## src/rtl/vdc_pkg.sv

```systemverilog
// Shared VDC types for the VRAM arbiter and its helpers.
package vdc_pkg;

   typedef enum logic [1:0] {
      REQ_BG  = 2'd0,
      REQ_SPR = 2'd1,
      REQ_CPU = 2'd2,
      REQ_DMA = 2'd3
   } req_id_t;

   typedef logic [15:0] vram_word_t;
   typedef logic [14:0] vram_addr_t;

   localparam int NUM_VRAM_REQ = 4;
   localparam int WAIT_CNT_W   = 8;

endpackage

```

## src/rtl/vram_rr2.sv

```systemverilog
// CPU/DMA round-robin pointer plus saturating starvation counters.
// Produces the low-priority pick; starved_o flags that the pick outranks SPR.
module vram_rr2
   import vdc_pkg::*;
#(
   parameter int STARVE_LIMIT = 8
) (
   input  logic    clk_i,
   input  logic    rst_i,
   input  logic    cpu_req_i,
   input  logic    dma_req_i,
   input  logic    cpu_gnt_i,
   input  logic    dma_gnt_i,
   output logic    pick_vld_o,
   output req_id_t pick_o,
   output logic    starved_o
);

   localparam logic [WAIT_CNT_W-1:0] LIMIT   = WAIT_CNT_W'(STARVE_LIMIT);
   localparam logic [WAIT_CNT_W-1:0] CNT_MAX = '1;

   logic                  ptr_q, ptr_d;          // 0: CPU preferred, 1: DMA preferred
   logic [WAIT_CNT_W-1:0] cpu_wait_q, cpu_wait_d;
   logic [WAIT_CNT_W-1:0] dma_wait_q, dma_wait_d;
   logic                  cpu_starved, dma_starved;
   logic                  cand_cpu, cand_dma;

   assign cpu_starved = cpu_req_i && (cpu_wait_q >= LIMIT);
   assign dma_starved = dma_req_i && (dma_wait_q >= LIMIT);

   // Pick among starved requesters first; otherwise among all CPU/DMA requesters.
   always_comb begin
      cand_cpu  = cpu_req_i;
      cand_dma  = dma_req_i;
      starved_o = 1'b0;
      if (cpu_starved || dma_starved) begin
         cand_cpu  = cpu_starved;
         cand_dma  = dma_starved;
         starved_o = 1'b1;
      end
      pick_vld_o = cand_cpu || cand_dma;
      pick_o     = REQ_CPU;
      if (cand_cpu && cand_dma) pick_o = ptr_q ? REQ_DMA : REQ_CPU;
      else if (cand_dma)        pick_o = REQ_DMA;
   end

   // Next pointer flips away from whoever was just served; waits count while ignored.
   always_comb begin
      ptr_d      = ptr_q;
      cpu_wait_d = '0;
      dma_wait_d = '0;
      if (cpu_gnt_i)      ptr_d = 1'b1;
      else if (dma_gnt_i) ptr_d = 1'b0;
      if (cpu_req_i && !cpu_gnt_i)
         cpu_wait_d = (cpu_wait_q == CNT_MAX) ? CNT_MAX : cpu_wait_q + 1'b1;
      if (dma_req_i && !dma_gnt_i)
         dma_wait_d = (dma_wait_q == CNT_MAX) ? CNT_MAX : dma_wait_q + 1'b1;
   end

   // Pointer and counter registers.
   always_ff @(posedge clk_i) begin
      if (rst_i) begin
         ptr_q      <= 1'b0;
         cpu_wait_q <= '0;
         dma_wait_q <= '0;
      end else begin
         ptr_q      <= ptr_d;
         cpu_wait_q <= cpu_wait_d;
         dma_wait_q <= dma_wait_d;
      end
   end

endmodule

```

## src/rtl/vram_arbiter.sv

```systemverilog
// VDC VRAM arbiter: one access per clock among BG, SPR, CPU and DMA.
// Optional VRAM_PERF_CNT_EN adds per-requester grant and stall counters.
module vram_arbiter
   import vdc_pkg::*;
#(
   parameter int ADDR_W       = 15,
   parameter int DATA_W       = 16,
   parameter int STARVE_LIMIT = 8
) (
   input  logic                                 clock_i,
   input  logic                                 reset_i,
   input  logic [NUM_VRAM_REQ-1:0]              req_i,
   input  logic [NUM_VRAM_REQ-1:0]              req_we_i,
   input  logic [NUM_VRAM_REQ-1:0][15:0]        req_addr_i,
   input  logic [NUM_VRAM_REQ-1:0][DATA_W-1:0]  req_wdata_i,
   output logic [NUM_VRAM_REQ-1:0]              gnt_o,
   output logic [NUM_VRAM_REQ-1:0]              rvalid_o,
   output logic [DATA_W-1:0]                    rdata_o,
   output logic [ADDR_W-1:0]                    vram_addr_o,
   output logic [DATA_W-1:0]                    vram_wdata_o,
   output logic                                 vram_wren_o,
   input  logic [DATA_W-1:0]                    vram_q_i
`ifdef VRAM_PERF_CNT_EN
   ,
   output logic [NUM_VRAM_REQ-1:0][31:0]        perf_gnt_cnt_o,
   output logic [31:0]                          perf_stall_cnt_o
`endif
);

   logic                    lp_vld, lp_starved;
   req_id_t                 lp_pick, gnt_id;
   logic                    any_gnt, sel_oor;
   logic [15:0]             sel_addr;
   logic [NUM_VRAM_REQ-1:0] rvld_q, rvld_d;
   logic                    rd_oor_q, rd_oor_d;
   logic [DATA_W-1:0]       rdata_q, rdata_d;
   logic [ADDR_W-1:0]       addr_q, addr_d;
   logic [DATA_W-1:0]       wdata_q, wdata_d;

   vram_rr2 #(.STARVE_LIMIT(STARVE_LIMIT)) u_rr2 (
      .clk_i      (clock_i),
      .rst_i      (reset_i),
      .cpu_req_i  (req_i[REQ_CPU]),
      .dma_req_i  (req_i[REQ_DMA]),
      .cpu_gnt_i  (gnt_o[REQ_CPU]),
      .dma_gnt_i  (gnt_o[REQ_DMA]),
      .pick_vld_o (lp_vld),
      .pick_o     (lp_pick),
      .starved_o  (lp_starved)
   );

   // Fixed priority BG > starved CPU/DMA > SPR > CPU/DMA round-robin.
   always_comb begin
      gnt_o = '0;
      if (!reset_i) begin
         if (req_i[REQ_BG])       gnt_o[REQ_BG]  = 1'b1;
         else if (lp_starved)     gnt_o[lp_pick] = 1'b1;
         else if (req_i[REQ_SPR]) gnt_o[REQ_SPR] = 1'b1;
         else if (lp_vld)         gnt_o[lp_pick] = 1'b1;
      end
   end

   // Encode the one-hot grant to select the winner's address/data.
   always_comb begin
      gnt_id = REQ_BG;
      for (int i = 0; i < NUM_VRAM_REQ; i++)
         if (gnt_o[i]) gnt_id = req_id_t'(2'(i));
   end

   assign any_gnt  = |gnt_o;
   assign sel_addr = req_addr_i[gnt_id];
   assign sel_oor  = sel_addr[15];

   // BRAM drive: winner passes straight through; idle cycles replay the last address/data.
   always_comb begin
      addr_d       = addr_q;
      wdata_d      = wdata_q;
      if (any_gnt) begin
         addr_d  = sel_addr[ADDR_W-1:0];
         wdata_d = req_wdata_i[gnt_id];
      end
      vram_addr_o  = addr_d;
      vram_wdata_o = wdata_d;
      vram_wren_o  = any_gnt && req_we_i[gnt_id] && !sel_oor;
   end

   // Read return: out-of-range reads still answer, but with zero data.
   always_comb begin
      rvld_d   = gnt_o & ~req_we_i;
      rd_oor_d = sel_oor;
      rvalid_o = reset_i ? '0 : rvld_q;
      rdata_d  = rdata_q;
      if (|rvalid_o) rdata_d = rd_oor_q ? '0 : vram_q_i;
      rdata_o  = rdata_d;
   end

   // Pipeline and hold registers.
   always_ff @(posedge clock_i) begin
      if (reset_i) begin
         rvld_q   <= '0;
         rd_oor_q <= 1'b0;
         rdata_q  <= '0;
         addr_q   <= '0;
         wdata_q  <= '0;
      end else begin
         rvld_q   <= rvld_d;
         rd_oor_q <= rd_oor_d;
         rdata_q  <= rdata_d;
         addr_q   <= addr_d;
         wdata_q  <= wdata_d;
      end
   end

`ifdef VRAM_PERF_CNT_EN
   logic [NUM_VRAM_REQ-1:0][31:0] perf_gnt_q;
   logic [31:0]                   perf_stall_q;

   // Wrapping grant counters and a count of cycles where someone was left waiting.
   always_ff @(posedge clock_i) begin
      if (reset_i) begin
         perf_gnt_q   <= '0;
         perf_stall_q <= '0;
      end else begin
         for (int i = 0; i < NUM_VRAM_REQ; i++)
            perf_gnt_q[i] <= perf_gnt_q[i] + 32'(gnt_o[i]);
         perf_stall_q <= perf_stall_q + 32'(|(req_i & ~gnt_o));
      end
   end

   assign perf_gnt_cnt_o   = perf_gnt_q;
   assign perf_stall_cnt_o = perf_stall_q;
`endif

endmodule

```

## config.mk

```make
export PLATFORM = asap7
export DESIGN_NAME = vram_arbiter
export DESIGN_NICKNAME = d
export VERILOG_FILES = /design/src/rtl/vdc_pkg.sv /design/src/rtl/vram_rr2.sv /design/src/rtl/vram_arbiter.sv
export SDC_FILE = /design/constraint.sdc
export NUM_CORES = 1
export LEC_CHECK = 0
export BUFFER_PORTS_ARGS = -buffer_cell BUFx2_ASAP7_75t_R
export CORE_ASPECT_RATIO = 1.4
export CORE_MARGIN = 1.2
export CORE_UTILIZATION = 47
export CORNER = TC
export CTS_CLUSTER_DIAMETER = 8
export DETAILED_ROUTE_END_ITERATION = 10
export PLACE_DENSITY = 0.88
export REMOVE_ABC_BUFFERS = 1
export SLEW_MARGIN = 20
export SYNTH_ARGS = -nofsm -noshare
export SYNTH_HDL_FRONTEND = slang
export SYNTH_SLANG_ARGS = --single-unit
```

## constraint.sdc

```tcl
# times in ps, capacitances in fF
create_clock -name clock_i -period 300 [get_ports clock_i]
set_clock_uncertainty 10 [all_clocks]
set_input_delay 15 -clock clock_i [delete_from_list [all_inputs] [get_ports clock_i]]
set_output_delay 15 -clock clock_i [all_outputs]
set_load 5 [all_outputs]
```

# Yosys cells after proc, flatten, opt, wreduce, memory -nomap -nowiden
# Index checks and enable logic that the tools add are counted.
[classes]
bitwise_logic = 4
reduce_logical = 18
n_addsub = 2
order_cmp = 5
mux = 34
eq_ne = 2
[ops]
columns = ["operator", "count"]
rows = [
  ["2-to-1 mux 16 bit", 5],
  ["binary-select mux 16 bit (select 2 bit)", 2],
  ["adder 8 x 1 -> 8 bit, second input constant", 2],
  ["== test 8 bit, second input constant", 2],
  ["greater-or-equal comparator 8 x 4 -> 1 bit, second input constant", 2],
  ["2-to-1 mux 4 bit", 4],
  ["2-to-1 mux 8 bit", 2],
  ["2-to-1 mux 15 bit", 1],
  ["2-to-1 mux 1 bit", 13],
  ["logical AND 1 bit", 8],
  ["2-to-1 mux 2 bit", 4],
  ["OR reduction 4 bit", 2],
  ["less-than comparator 2 x 3 -> 1 bit, second input constant", 2],
  ["AND 4 bit", 1],
  ["NOT 4 bit", 1],
  ["OR reduction 2 bit", 2],
  ["logical NOT 1 bit", 3],
  ["2-to-1 mux 3 bit", 1],
  ["binary-select mux 1 bit (select 2 bit)", 1],
  ["demux 1 bit (select 2 bit)", 1],
  ["greater-or-equal comparator 2 x 1 -> 1 bit, second input constant", 1],
  ["logical OR 1 bit", 2],
  ["NOT 1 bit", 2],
  ["nonzero test 2 bit", 1],
]
[word_totals]
out_inout_bits = 56
regBits = 69
word_cells = 73
input_bits = 154

# Logic depth before layout (Yosys ltp)
# Gate-level depths: netlist (run 1).
[logic_depth]
depth_word = 22
depth_mapped = 9
depth_no_buf = 6

# Hierarchy
# A second synthesis (run 1) with hierarchy kept.
[hier_totals]
cells_unflattened = 584
area_unflattened_um2 = 68.818
[by_module_without_submodules]
columns = ["mod", "n_inst", "seq_area_each_um2", "area_each_um2", "cells_each"]
rows = [
  ["vram_arbiter", 1, 15.163, 55.681, 486],
  ["vram_rr2", 1, 4.957, 13.137, 98],
]

# Worst setup path after synthesis (run 1)
# No wires, ideal clock.
[synth_path]
kind = "reg-to-output"
from = "register u_rr2.dma_wait_q[4]"
to = "output port vram_addr_o[14]"
required_ps = 275.0
path_slack_ps = -53.6
n_path_buf = 1
t_arrival_ps = 328.6
stages_incl_launch_ff = 8
cell_sequence = "DFFHQNx1 > AND5x2 > AND4x1 > AOI221x1 > AND3x2 > BUFx6f > OA211x2 > OR3x1"
[synth_between]
elab_chain_len = 21
elab_cells_between_ends = 30
classes_between = "order compare: 3; mux: 21; reduce/logical: 6"
[synth_rtl]
columns = ["element", "line_no", "rtl"]
rows = [
  ["start, declared", "vram_rr2.sv:24", "logic [WAIT_CNT_W-1:0] dma_wait_q, dma_wait_d;"],
  ["start signal, assigned", "vram_rr2.sv:69", "dma_wait_q <= dma_wait_d;"],
  ["greater-or-equal comparator 8 x 4 -> 1 bit (*)", "vram_rr2.sv:29", "assign dma_starved = dma_req_i && (dma_wait_q >= LIMIT);"],
  ["logical AND 1 bit (*)", "vram_rr2.sv:29", ""],
  ["logical OR 1 bit", "vram_rr2.sv:36", "if (cpu_starved || dma_starved) begin"],
  ["2-to-1 mux 1 bit", "vram_rr2.sv:36", ""],
  ["2-to-1 mux 1 bit or logical AND 1 bit (tied branches)", "vram_rr2.sv:44, vram_rr2.sv:43", ""],
  ["2-to-1 mux 2 bit", "vram_rr2.sv:43", "if (cand_cpu && cand_dma) pick_o = ptr_q ? REQ_DMA : REQ_CPU;"],
  ["less-than comparator 2 x 3 -> 1 bit (not written as such) or greater-or-equal comparator 2 x 1 -> 1 bit (tied branches)", "vram_arbiter.sv:57, vram_arbiter.sv:59", ""],
  ["logical AND 1 bit (not written as such)", "vram_arbiter.sv:57, vram_arbiter.sv:59", ""],
  ["[4 not listed]", "n/a", ""],
  ["2-to-1 mux 4 bit (*)", "vram_arbiter.sv:57", "else if (lp_starved) gnt_o[lp_pick] = 1'b1;"],
  ["2-to-1 mux 3 bit", "vram_arbiter.sv:56", "if (req_i[REQ_BG]) gnt_o[REQ_BG] = 1'b1;"],
  ["2-to-1 mux 4 bit (*)", "vram_arbiter.sv:55", "if (!reset_i) begin"],
  ["2-to-1 mux 1 bit", "vram_arbiter.sv:67", "if (gnt_o[i]) gnt_id = req_id_t'(2'(i));"],
  ["2-to-1 mux 2 bit (2 in a row)", "vram_arbiter.sv:67", ""],
  ["binary-select mux 16 bit (select 2 bit)", "vram_arbiter.sv:71", "assign sel_addr = req_addr_i[gnt_id];"],
  ["2-to-1 mux 16 bit (not written as such)", "vram_arbiter.sv:71", ""],
  ["2-to-1 mux 15 bit (*)", "vram_arbiter.sv:78", "if (any_gnt) begin"],
  ["end, declared", "vram_arbiter.sv:19", "output logic [ADDR_W-1:0] vram_addr_o,"],
]
# Every way passes the cells marked *; elsewhere a longest branch is shown, timed or not. The select of a mux whose other input is x is not followed.

# Worst setup path after layout (run 1)
[layout_path]
from = "register u_rr2.dma_wait_q[4]"
to = "output port vram_wdata_o[9]"
[layout_between]
elab_chain_len = 21
elab_cells_between_ends = 30
classes_between = "order compare: 3; mux: 21; reduce/logical: 6"
[layout_rtl]
columns = ["element", "line_no", "rtl"]
rows = [
  ["greater-or-equal comparator 8 x 4 -> 1 bit (*)", "vram_rr2.sv:29", ""],
  ["logical AND 1 bit (*)", "vram_rr2.sv:29", ""],
  ["logical OR 1 bit", "vram_rr2.sv:36", ""],
  ["2-to-1 mux 1 bit", "vram_rr2.sv:36", ""],
  ["2-to-1 mux 1 bit or logical AND 1 bit (tied branches)", "vram_rr2.sv:44, vram_rr2.sv:43", ""],
  ["2-to-1 mux 2 bit", "vram_rr2.sv:43", ""],
  ["less-than comparator 2 x 3 -> 1 bit (not written as such) or greater-or-equal comparator 2 x 1 -> 1 bit (tied branches)", "vram_arbiter.sv:57, vram_arbiter.sv:59", ""],
  ["logical AND 1 bit (not written as such)", "vram_arbiter.sv:57, vram_arbiter.sv:59", ""],
  ["[4 not listed]", "n/a", ""],
  ["2-to-1 mux 4 bit (*)", "vram_arbiter.sv:57", ""],
  ["2-to-1 mux 3 bit", "vram_arbiter.sv:56", ""],
  ["2-to-1 mux 4 bit (*)", "vram_arbiter.sv:55", ""],
  ["2-to-1 mux 1 bit", "vram_arbiter.sv:67", ""],
  ["2-to-1 mux 2 bit (2 in a row)", "vram_arbiter.sv:67", ""],
  ["binary-select mux 16 bit (select 2 bit)", "vram_arbiter.sv:80", "wdata_d = req_wdata_i[gnt_id];"],
  ["2-to-1 mux 16 bit (not written as such)", "vram_arbiter.sv:80", ""],
  ["2-to-1 mux 16 bit (*)", "vram_arbiter.sv:78", ""],
  ["end, declared", "vram_arbiter.sv:20", "output logic [DATA_W-1:0] vram_wdata_o,"],
]
# Marked as above.

==> key figures, run 1 <==
Outcome
  • Run status: complete, but fails checks
  • Failing checks: setup timing

Finish
  • Most frequent cells in the layout: 234 x BUFx2, 97 x BUFx3, 81 x AND3x1
  • ANT cells: 0
  • Register area: a little over 20 µm²
  • Share of layout cells above drive strength 1: roughly 60%
  • Post-layout util: roughly 71%
  • Post-synthesis to final-layout area growth: 46.86%
  • Post-route insts no fill: 1,062
  • Fillers: between 700 and 800
  • Nets@finish: between 1,000 and 1,500
  • Multi-input logic area: 48.10 µm²
  • Most common cell after layout, fill and taps aside: BUFx2

Route
  • Iter 0 DRT Violations: roughly 110
  • DRT Wirelength: ~2500 µm
  • Post-route ant nets: 0
  • TritonRoute pass-1 iters: 4
  • Number of remaining DRC errors: 0
  • Vias per cell: ~7.3
  • WL/cell: about 2.4 µm
  • Vias: a little under 8,000

Global route
  • First-pass GRT wire length: about 3700 µm
  • Largest net degree at the start of global routing: 50
  • Number of global-route vias before repair: ~7,400
  • Total grt overflow: 0
  • Tot GR Track Use: about an eighth

Floorplan
  • Die height: approximately 17 µm
  • DIE WIDTH: ~13 µm
  • DIE AREA: between 200 and 250 µm²
  • Boundary pin count: 210
  • Row count: 54
  • Core area: between 150 and 200 µm²
  • Starting Density: 48.32%

Power
  • Peak VDD IR: approximately 0.0045 V
  • Static Leak: 0.1129 µW
  • PwrDens: around 8100 mW/mm²

STA
  • Fmax: 2.300 GHz
  • Post-route clock period utilization: 144.9%
  • Fin. Hold Viols: 0
  • Final setup fails: 95
  • Pins Over Slew Limit: 0
  • Worst-case headroom to the max-slew limit: about three fifths
  • Actual slew at the worst max-slew pin: between 100 and 150 ps
  • Fin worst setup slack: -134.7 ps
  • RSZ-0062 raised after global routing: yes
  • Final min period: about 430 ps

Synthesis
  • Synthesized area: ~74 µm²
  • Main synth FF type: DFFHQNx1
  • Register area share after synthesis: about 27%
  • Flops & latches, synth: 69
  • Post-Syn Instances: 618
  • Netlist cell types: 34
  • Post-synth ARST share: 0%
  • Syn avg cell area: about 0.12 µm²
  • YS warnings: 1

Clocking
  • Clock slew at reported path FFs: between 20 and 25 ps
  • Clock tree from TritonCTS: built
  • Clock Latency Late Sink: between 60 and 70 ps
  • # clock sinks: ~70
  • Clock buffer count from CTS: 9
  • Clk buf depth: 2
  • CTS H-tree lvls: 3
  • CTS Root Cell: BUFx4

Job
  • MaxCap Viol Count: 0

Critical path
  • CP max FO: 17
  • CP startpoint kind: flop
  • CP max stage delay: between 60 and 70 ps
  • Setup CP Type: reg2out
  • Req. time, crit path: between 200 and 300 ps
  • Worst endpoint data arrival time: ~400 ps
  • Slowest-stage cell, CP: DFFHQNx1
  • CP cell instances: AND5x2, AND4x1, AO221x2, BUFx6f, OR4x1, OA211x2, OR3x1, BUFx3
  • Crit. End Element: output port

Worst hold path
  • Worst hold path type: in2reg

Placed design
  • Port bufs: around 210
  • Placed cells: between 900 and 1,000
  • Dpl hpwl: approximately 1700 µm
  • Routability cong.: around 0.55
[metrics by stage]
step / total power [µW] / hold WS, ps / worst slack (ps) / setup TNS (ps) / area (µm²)
after floorplan: 503.4 / 0.6926 / -221.6 / -13732 / 69.27
after global placement: 609.2 / 23.48 / -52.99 / -2465 / 95.29
after detailed placement: 611.0 / 23.85 / -58.48 / -2732 / 95.29
after CTS: 866.8 / 0.5563 / -129.4 / -4987 / 107.1
after global routing: 899.1 / 1.037 / -143.5 / -6199 / 108.9
final: 878.8 / 2.741 / -134.7 / -5554 / 108.9
[worst max-delay path: cells and delay by family (launching register included)]
kind,cells,cell delay [ps]
simple gates,4,137
compound gates,2,86
flops,1,62
buf+inv,2,55
[layout make-up]
| class | count | share of cell area (%) |
|---|---|---|
| Clock buffer | 15 | 1.860 |
| Clock inverter | 1 | 0.06692 |
| Inverter | 42 | 1.700 |
| Multi-Input combinational cell | 443 | 44.15 |
| Sequential cell | 69 | 18.47 |
| Tap cell | 108 | 2.891 |
| Timing Repair Buffer | 384 | 30.86 |
[Yosys cell counts (all sizes together) (6+ instances only)]
library cell  instances  area share, %
OA211                31            4.9
OA31                 30            8.8
OA21                 42            5.8
OR2                  21            2.5
OR3                  67            7.9
BUF                  64            6.6
XOR2                  6            1.3
NOR2                 26            3.1
AND4                 39            5.4
AO21                  9            1.1
OR4                  34            4.7
DFFHQN               69             27
AND2                 26            3.1
NAND2                 7           0.83
AND3                 83            9.8
INV                  42            2.5
[power breakdown]
| part | switching [µW] | total, µW | internal [µW] |
|---|---|---|---|
| Clock | 100 | 229 | 128 |
| Combinational | 166 | 345 | 179 |
| Sequential | 7.93 | 305 | 297 |
| Total | 274 | 879 | 605 |
[state kept, by name (all words and copies together), names as in the netlist]
name / cells
addr_q: 15
rd_oor_q: 1
rdata_q: 16
rvld_q: 4
u_rr2.cpu_wait_q: 8
u_rr2.dma_wait_q: 8
u_rr2.ptr_q: 1
wdata_q: 16
[routing by layer]
layer / global-route usage [%] / wire, µm / vias up
M1: - / - / 2922
M5: 5.619 / 160 / 2
M6: 0 / 0 / 0
M7: 0 / 0 / -
M2: 25.97 / 721 / 3963
M3: 27.73 / 1287 / 748
M4: 3.438 / 361 / 143
[kinds of logic after synthesis]
group / Yosys count / share of synthesized area (%)
compound gates: 129 / 24.10
xor+xnor: 7 / 1.513
simple gates: 307 / 38.17
buf+inv: 106 / 9.100
flops: 69 / 27.12
[final timing paths]
kind	to	startpoint	slack, ps	cells after the start
worst max-delay path	vram_wdata_o[9]	u_rr2.dma_wait_q[4]$_SDFF_PP0_	-135	8
worst min-delay path	addr_q[13]$_SDFF_PP0_	req_addr_i[13]	3	4
worst max register to register	wdata_q[13]$_SDFF_PP0_	u_rr2.dma_wait_q[4]$_SDFF_PP0_	-38	8
worst min register to register	addr_q[13]$_SDFF_PP0_	addr_q[13]$_SDFF_PP0_	55	2
[what timing repair did]
action / CTS / global route
hold endpoints to repair: 58 / 1
pin swaps: 45 / 23
endpoints found under the setup margin: 99 / 100
gates cloned: 5 / 0
resized for setup: 112 / 16
hold buffers: 70 / 1
setup buffers: 13 / 20
Power figures use the tool's default switching activity.
==> run 2: changes to the inputs <==
- REMOVE_ABC_BUFFERS: 1 -> not set
==> run 2 against run 1 <==
The run still ends with setup timing unresolved. Die area unchanged. Clock power increased by 23%. Largest cell class unchanged. Critical endpoint is now vram_wdata_o[8]. Via count increased by 2.2%.
==> key figures, run 2 (same netlist as run 1, synthesis figures left out) <==
Finish
  • Finished Cell Area: 113.2 µm² (+3.9%)
  • Post-route insts no fill: 1,069 (+0.66%)
  • Fillers: 655 (-6.8%)
  • Post-synthesis to final-layout area growth: 52.53%
  • Most frequent cells in the layout: 233 x BUFx2, 88 x BUFx6f, 80 x AND3x1
  • Share of layout cells above drive strength 1: 63.48% (+3.4 points)
  • Nets@finish: 1,110 (+0.63%)
  • Most common cell after layout, fill and taps aside: BUFx2
  • ANT cells: 0 (unchanged)
  • Top Registers: rdata_q: 16 flops, wdata_q: 16 flops, addr_q: 15 flops

STA
  • Fin. Hold Viols: 0 (unchanged)
  • Final setup fails: 100 (+5.3%)
  • Pins Over Slew Limit: 0 (unchanged)
  • Post-route clock period utilization: 144.2% (-0.67 points)
  • RSZ-0062 raised after global routing: yes
  • Fin worst setup slack: -132.7 ps (+1.998 ps)
  • Final min period: 432.7 ps (-1.998 ps)
  • Fmax: 2.311 GHz (+0.46%)
  • Worst-case headroom to the max-slew limit: 55.73% (-4.7 points)
  • Actual slew at the worst max-slew pin: 141.7 ps (+15.17 ps)

Critical path
  • Worst endpoint data arrival time: 408 ps (-2 ps)
  • Slowest-stage cell, CP: DFFHQNx1
  • Critical Path End: vram_wdata_o[8]
  • FF-to-FF setup slack: -47 ps (-9 ps)
  • Setup CP Type: reg2out
  • CP max stage delay: 60 ps (-2 ps)
  • Worst r2r dst: addr_q[9]$_SDFF_PP0_
  • CP max FO: 8 (-9)
  • Cell count along the critical path: 9 (+1)
  • CP cell instances: AND5x2, OA21x2, AO221x2, BUFx6f, BUFx3, OA31x2, OA21x2, OR3x2, BUFx6f
  • CP startpoint kind: flop
  • CP delay by family, top: compound AO/OA/AOI/OAI gates
  • Buf+Inv Stages, Crit Path: 3 (+1)
  • Crit. End Element: output port
  • Req. time, crit path: 275 ps (about the same)
  • Reg2reg path depth: 8 (unchanged)
  • Reg2reg start: u_rr2.dma_wait_q[6]$_SDFF_PP0_
  • Worst Setup SP: u_rr2.dma_wait_q[6]$_SDFF_PP0_

Floorplan
  • Row count: 54 (unchanged)
  • DIE WIDTH: 13.02 µm (unchanged)
  • Core area: 153.5 µm² (unchanged)
  • Die height: 17.26 µm (unchanged)
  • Starting Density: 48.32% (unchanged)
  • DIE AREA: 224.7 µm² (unchanged)
  • Boundary pin count: 210 (unchanged)

Global route
  • Largest net degree at the start of global routing: 50 (unchanged)
  • First-pass GRT wire length: 3873 µm (+4.1%)
  • Grt M4 use: 4.172% (+0.73 points)
  • Number of global-route vias before repair: 7,645 (+3.3%)
  • M3 usage: 28.55% (+0.83 points)
  • Tot GR Track Use: 13.55% (+0.58 points)
  • Most Crowded Layer GR: M3
  • Total grt overflow: 0 (unchanged)
  • M2 usage in global routing: 25.80% (-0.18 points)

Clocking
  • Clock buffer count from CTS: 9 (unchanged)
  • # clock sinks: 69 (unchanged)
  • Clock Latency Late Sink: 65 ps (about the same)
  • Clock slew at reported path FFs: 28 ps (+4 ps)
  • Clk buf depth: 2 (unchanged)
  • CTS Root Cell: BUFx4
  • Clock tree from TritonCTS: built
  • CTS H-tree lvls: 3 (unchanged)

Route
  • Number of remaining DRC errors: 0 (unchanged)
  • DRT Wirelength: 2639 µm (+4.3%)
  • TritonRoute pass-1 iters: 4 (unchanged)
  • WL/cell: 2.469 µm (+3.6%)
  • Iter 0 DRT Violations: 171 (+63%)
  • Vias per cell: 7.433 (+1.5%)
  • Post-route ant nets: 0 (unchanged)
  • Vias: 7,946 (+2.2%)

Outcome
  • Run status: complete, but fails checks
  • Failing checks: setup timing

Power
  • PwrDens: 8530 mW/mm² (+5.7%)
  • Peak VDD IR: 0.006127 V (+36%)
  • Static Leak: 0.1208 µW (+7.0%)

Synthesis
  • Syn nets: around 770

Placed design
  • Dpl hpwl: 1641 µm (-0.74%)
  • Routability cong.: 0.5933 (+7.7%)
  • Port bufs: 209 (unchanged)
  • Placed cells: 941 (-0.11%)
  • Dpl cell area: 95.86 µm² (+0.60%)

Job
  • MaxCap Viol Count: 0 (unchanged)

Worst hold path
  • Worst hold path type: in2reg
[run 2: stage by stage]
stage	TNS [ps]	setup WS, ps	total power (µW)	util, %	hold slack [ps]
6_report	-5960	-132.7	965.2	73.70	1.781
3_3_place_gp	-2375	-55.56	616.3	62.44	20.76
4_1_cts	-5179	-128.5	951.9	72.42	0.1149
3_5_place_dp	-2698	-60.02	617.8	62.44	21.64
5_1_grt	-6743	-143.0	983.5	73.70	0.07361
2_1_floorplan	-2393	-53.06	525.2	-	2.410
[run 2: timing repair]
item,4_1_cts,5_1_grt
gates resized for setup,187,19
endpoints found under the setup margin,99,100
hold endpoints to repair,48,2
pin swaps,127,71
hold buffers,73,2
cloned,7,0
setup buffers,19,13
[run 2: final cells by class]
type	instances	area (µm²)	share of cell area, %
inverters	42	1.852	1.636
repair buffers	391	36.67	32.41
clock buffers	13	2.347	2.074
multi-input cells	443	48.52	42.88
flip-flops and latches	69	20.12	17.78
well taps	108	3.149	2.783
clock inverters	3	0.4957	0.4381
[run 2: per-layer routing]
layer / vias up / routed length [µm]
M6: 0 / 0
M5: 2 / 226
M4: 188 / 334
M1: 2936 / -
M2: 4068 / 752
M7: - / 0
M3: 752 / 1325
[run 2: where the power goes]
part	internal [µW]	switching, µW
Combinational	207	172
Clock	165	116
Sequential	297	7.94
Total	669	296
[run 2: worst min path at each step]
stage	startpoint	end	cells past startpoint
finish	req_wdata_i[31]	wdata_q[15]$_SDFF_PP0_	4
global route	req_wdata_i[31]	wdata_q[15]$_SDFF_PP0_	4
CTS	req_wdata_i[17]	wdata_q[1]$_SDFF_PP0_	4
detailed placement	req_we_i[3]	rvld_q[3]$_SDFF_PP0_	2
global placement	req_we_i[3]	rvld_q[3]$_SDFF_PP0_	2
floorplan	req_we_i[3]	rvld_q[3]$_SDFF_PP0_	1
[run 2: worst register-to-register path, stage by stage (launching register included)]
cell	delay, ps
DFFHQNx1	60
AND5x2	40
OA21x2	21
AO221x2	58
BUFx6f	33
OR4x1	34
OA211x2	38
BUFx3	19
OR3x1	27
==> run 3: changes to the inputs <==
--- a/config.mk
+++ b/config.mk
@@ -8,5 +8,5 @@
 export BUFFER_PORTS_ARGS = -buffer_cell BUFx2_ASAP7_75t_R
 export CORE_ASPECT_RATIO = 1.4
-export CORE_MARGIN = 1.2
+export CORE_MARGIN = 1
 export CORE_UTILIZATION = 47
 export CORNER = TC
==> constraint.sdc (replaced) <==
# times in ps, capacitances in fF
create_clock -name clock_i -period 300 [get_ports clock_i]
set_clock_uncertainty 10 [all_clocks]
set_input_delay 30 -clock clock_i [delete_from_list [all_inputs] [get_ports clock_i]]
set_output_delay 30 -clock clock_i [all_outputs]
set_load 5 [all_outputs]
==> run 3 against run 2 <==
The run still ends with setup timing unresolved. Clock power hardly changed. Cell area is 4.5% lower. Via count is 7.1% lower. Global-route usage is 0.68 points lower.
==> key figures, run 3 (same netlist as run 1, synthesis figures left out) <==
Clocking
  • CTS H-tree lvls: 3 (unchanged)
  • Clock Latency Late Sink: 64 ps (about the same)
  • Clock buffer count from CTS: 9 (unchanged)
  • Clock slew at reported path FFs: 25 ps (-4 ps)
  • Clk buf depth: 2 (unchanged)
  • CTS Root Cell: BUFx4
  • Clock tree from TritonCTS: built
  • # clock sinks: 69 (unchanged)

Global route
  • Largest net degree at the start of global routing: 50 (unchanged)
  • First-pass GRT wire length: 3486 µm (-10%)
  • Total grt overflow: 0 (unchanged)
  • Number of global-route vias before repair: 6,855 (-10%)
  • Tot GR Track Use: 12.86% (-0.68 points)

Outcome
  • Run status: complete, but fails checks
  • Failing checks: setup timing

Route
  • DRT Wirelength: 2369 µm (-10%)
  • WL/cell: 2.341 µm (-5.2%)
  • Post-route ant nets: 0 (unchanged)
  • TritonRoute pass-1 iters: 4 (unchanged)
  • Number of remaining DRC errors: 0 (unchanged)
  • Iter 0 DRT Violations: 130 (-24%)
  • Vias: 7,381 (-7.1%)
  • Vias per cell: 7.293 (-1.9%)

Power
  • Peak VDD IR: 0.005291 V (-14%)
  • Overall power: 932.9 µW (-3.4%)
  • Static Leak: 0.1145 µW (-5.2%)
  • PwrDens: 8635 mW/mm² (+1.2%)

STA
  • Worst-case headroom to the max-slew limit: 60.96% (+5.2 points)
  • Final setup fails: 101 (+1.0%)
  • Fmax: 2.242 GHz (-3.0%)
  • Pins Over Slew Limit: 0 (unchanged)
  • Fin worst setup slack: -146.1 ps (-13.40 ps)
  • Actual slew at the worst max-slew pin: 124.9 ps (-16.76 ps)
  • Final setup TNS: -6672 ps (-711.8 ps)
  • Post-route clock period utilization: 148.7% (+4.5 points)
  • Final min period: 446.1 ps (+13.40 ps)
  • RSZ-0062 raised after global routing: yes
  • Fin. Hold Viols: 0 (unchanged)

Critical path
  • CP max FO: 22 (+14)
  • Slowest-stage cell, CP: DFFHQNx1
  • Setup CP Type: reg2out
  • CP most frequent cell: BUFx6f
  • Req. time, crit path: 260 ps (-15 ps)
  • CP startpoint kind: flop
  • CP max stage delay: 63 ps (+4 ps)
  • CP cell instances: NAND3x1, OR2x2, AO32x2, BUFx6f, BUFx6f, OA31x2, OA21x2, OR3x2, BUFx2
  • Worst endpoint data arrival time: 406 ps (-2 ps)
  • Crit. End Element: output port

Floorplan
  • DIE AREA: 212.8 µm² (-5.3%)
  • Core area: 154.3 µm² (+0.51%)
  • DIE WIDTH: 12.62 µm (-3.1%)
  • Starting Density: 48.07% (-0.25 points)
  • Die height: 16.86 µm (-2.3%)
  • Boundary pin count: 210 (unchanged)
  • Row count: 54 (unchanged)

Synthesis
  • Syn nets: 772 (unchanged)

Finish
  • Top Registers: rdata_q: 16 flops, wdata_q: 16 flops, addr_q: 15 flops
  • ANT cells: 0 (unchanged)
  • Post-synthesis to final-layout area growth: 45.64%
  • Nets@finish: 1,053 (-5.1%)
  • Most frequent cells in the layout: 186 x BUFx2, 80 x AND3x1, 70 x BUFx3
  • Share of layout cells above drive strength 1: 61.06% (-2.4 points)
  • Most common cell after layout, fill and taps aside: BUFx2

Placed design
  • Dpl ws: -66.61 ps (-6.597 ps)
  • Port bufs: 209 (unchanged)
  • Dpl hpwl: 1666 µm (+1.5%)
  • Routability cong.: 0.5639 (-5.0%)

Job
  • MaxCap Viol Count: 0 (unchanged)

Worst hold path
  • Worst hold path type: in2reg
-- run 3: worst paths after layout --
| path | slack, ps | startpoint | cells past startpoint | end |
|---|---|---|---|---|
| max | -146 | u_rr2.cpu_wait_q[4]$_SDFF_PP0_ | 9 | vram_wdata_o[9] |
| min | 2 | req_addr_i[47] | 4 | rd_oor_q$_SDFF_PP0_ |
| max reg2reg | -47 | u_rr2.dma_wait_q[6]$_SDFF_PP0_ | 10 | addr_q[1]$_SDFF_PP0_ |
| min reg2reg | 55 | addr_q[13]$_SDFF_PP0_ | 2 | addr_q[13]$_SDFF_PP0_ |
-- run 3: cell type report --
cell class / count / area (µm²)
tap: 108 / 3.149
clock buffer: 13 / 2.347
multi-input combinational: 443 / 48.55
inverter: 42 / 1.852
fill: 720 / 46.28
sequential: 69 / 20.12
clock inverter: 3 / 0.4957
timing repair buffer: 334 / 31.52
-- run 3: repair_timing --
item | in CTS | in global routing
endpoints found under the setup margin | 99 | 101
resized for setup | 124 | 29
endpoints found under the hold margin | 6 | 0
pin swaps | 40 | 33
setup buffers | 14 | 9
cloned | 6 | 6
hold buffers | 13 | 0
-- run 3: worst max-delay path: cells and delay by family, from the launching register on --
family	cells	cell delay [ps]
AO/OA/AOI/OAI	3	96
buffers and inverters	3	89
AND/OR/NAND/NOR	3	87
flip-flops	1	63
-- run 3: stage by stage --
step                utilization [%]  hold WS (ps)  instance area [µm²]  cells
finish                        70.01         1.992                108.0   1012
floorplan                         -         17.41                74.78    618
detailed placement            62.67         37.15                96.71    950
global placement              62.67         36.77                96.71    950
global route                  70.01        0.5384                108.0   1012
CTS                           68.49         2.623                105.7    998
-- run 3: per-layer routing --
layer | GRT usage (%) | routed length, µm | vias to the layer above
M7 | 0 | 0 | -
M6 | 0 | 0 | 0
M5 | 6.927 | 204 | 0
M4 | 3.231 | 260 | 176
M3 | 27.12 | 1178 | 634
M2 | 25.39 | 726 | 3749
M1 | - | - | 2822
-- run 3: power breakdown --
group / leakage (µW) / internal (µW) / switching, µW
Combinational: 0.0954 / 186 / 163
Clock: 0.00371 / 165 / 114
Sequential: 0.0155 / 297 / 7.89
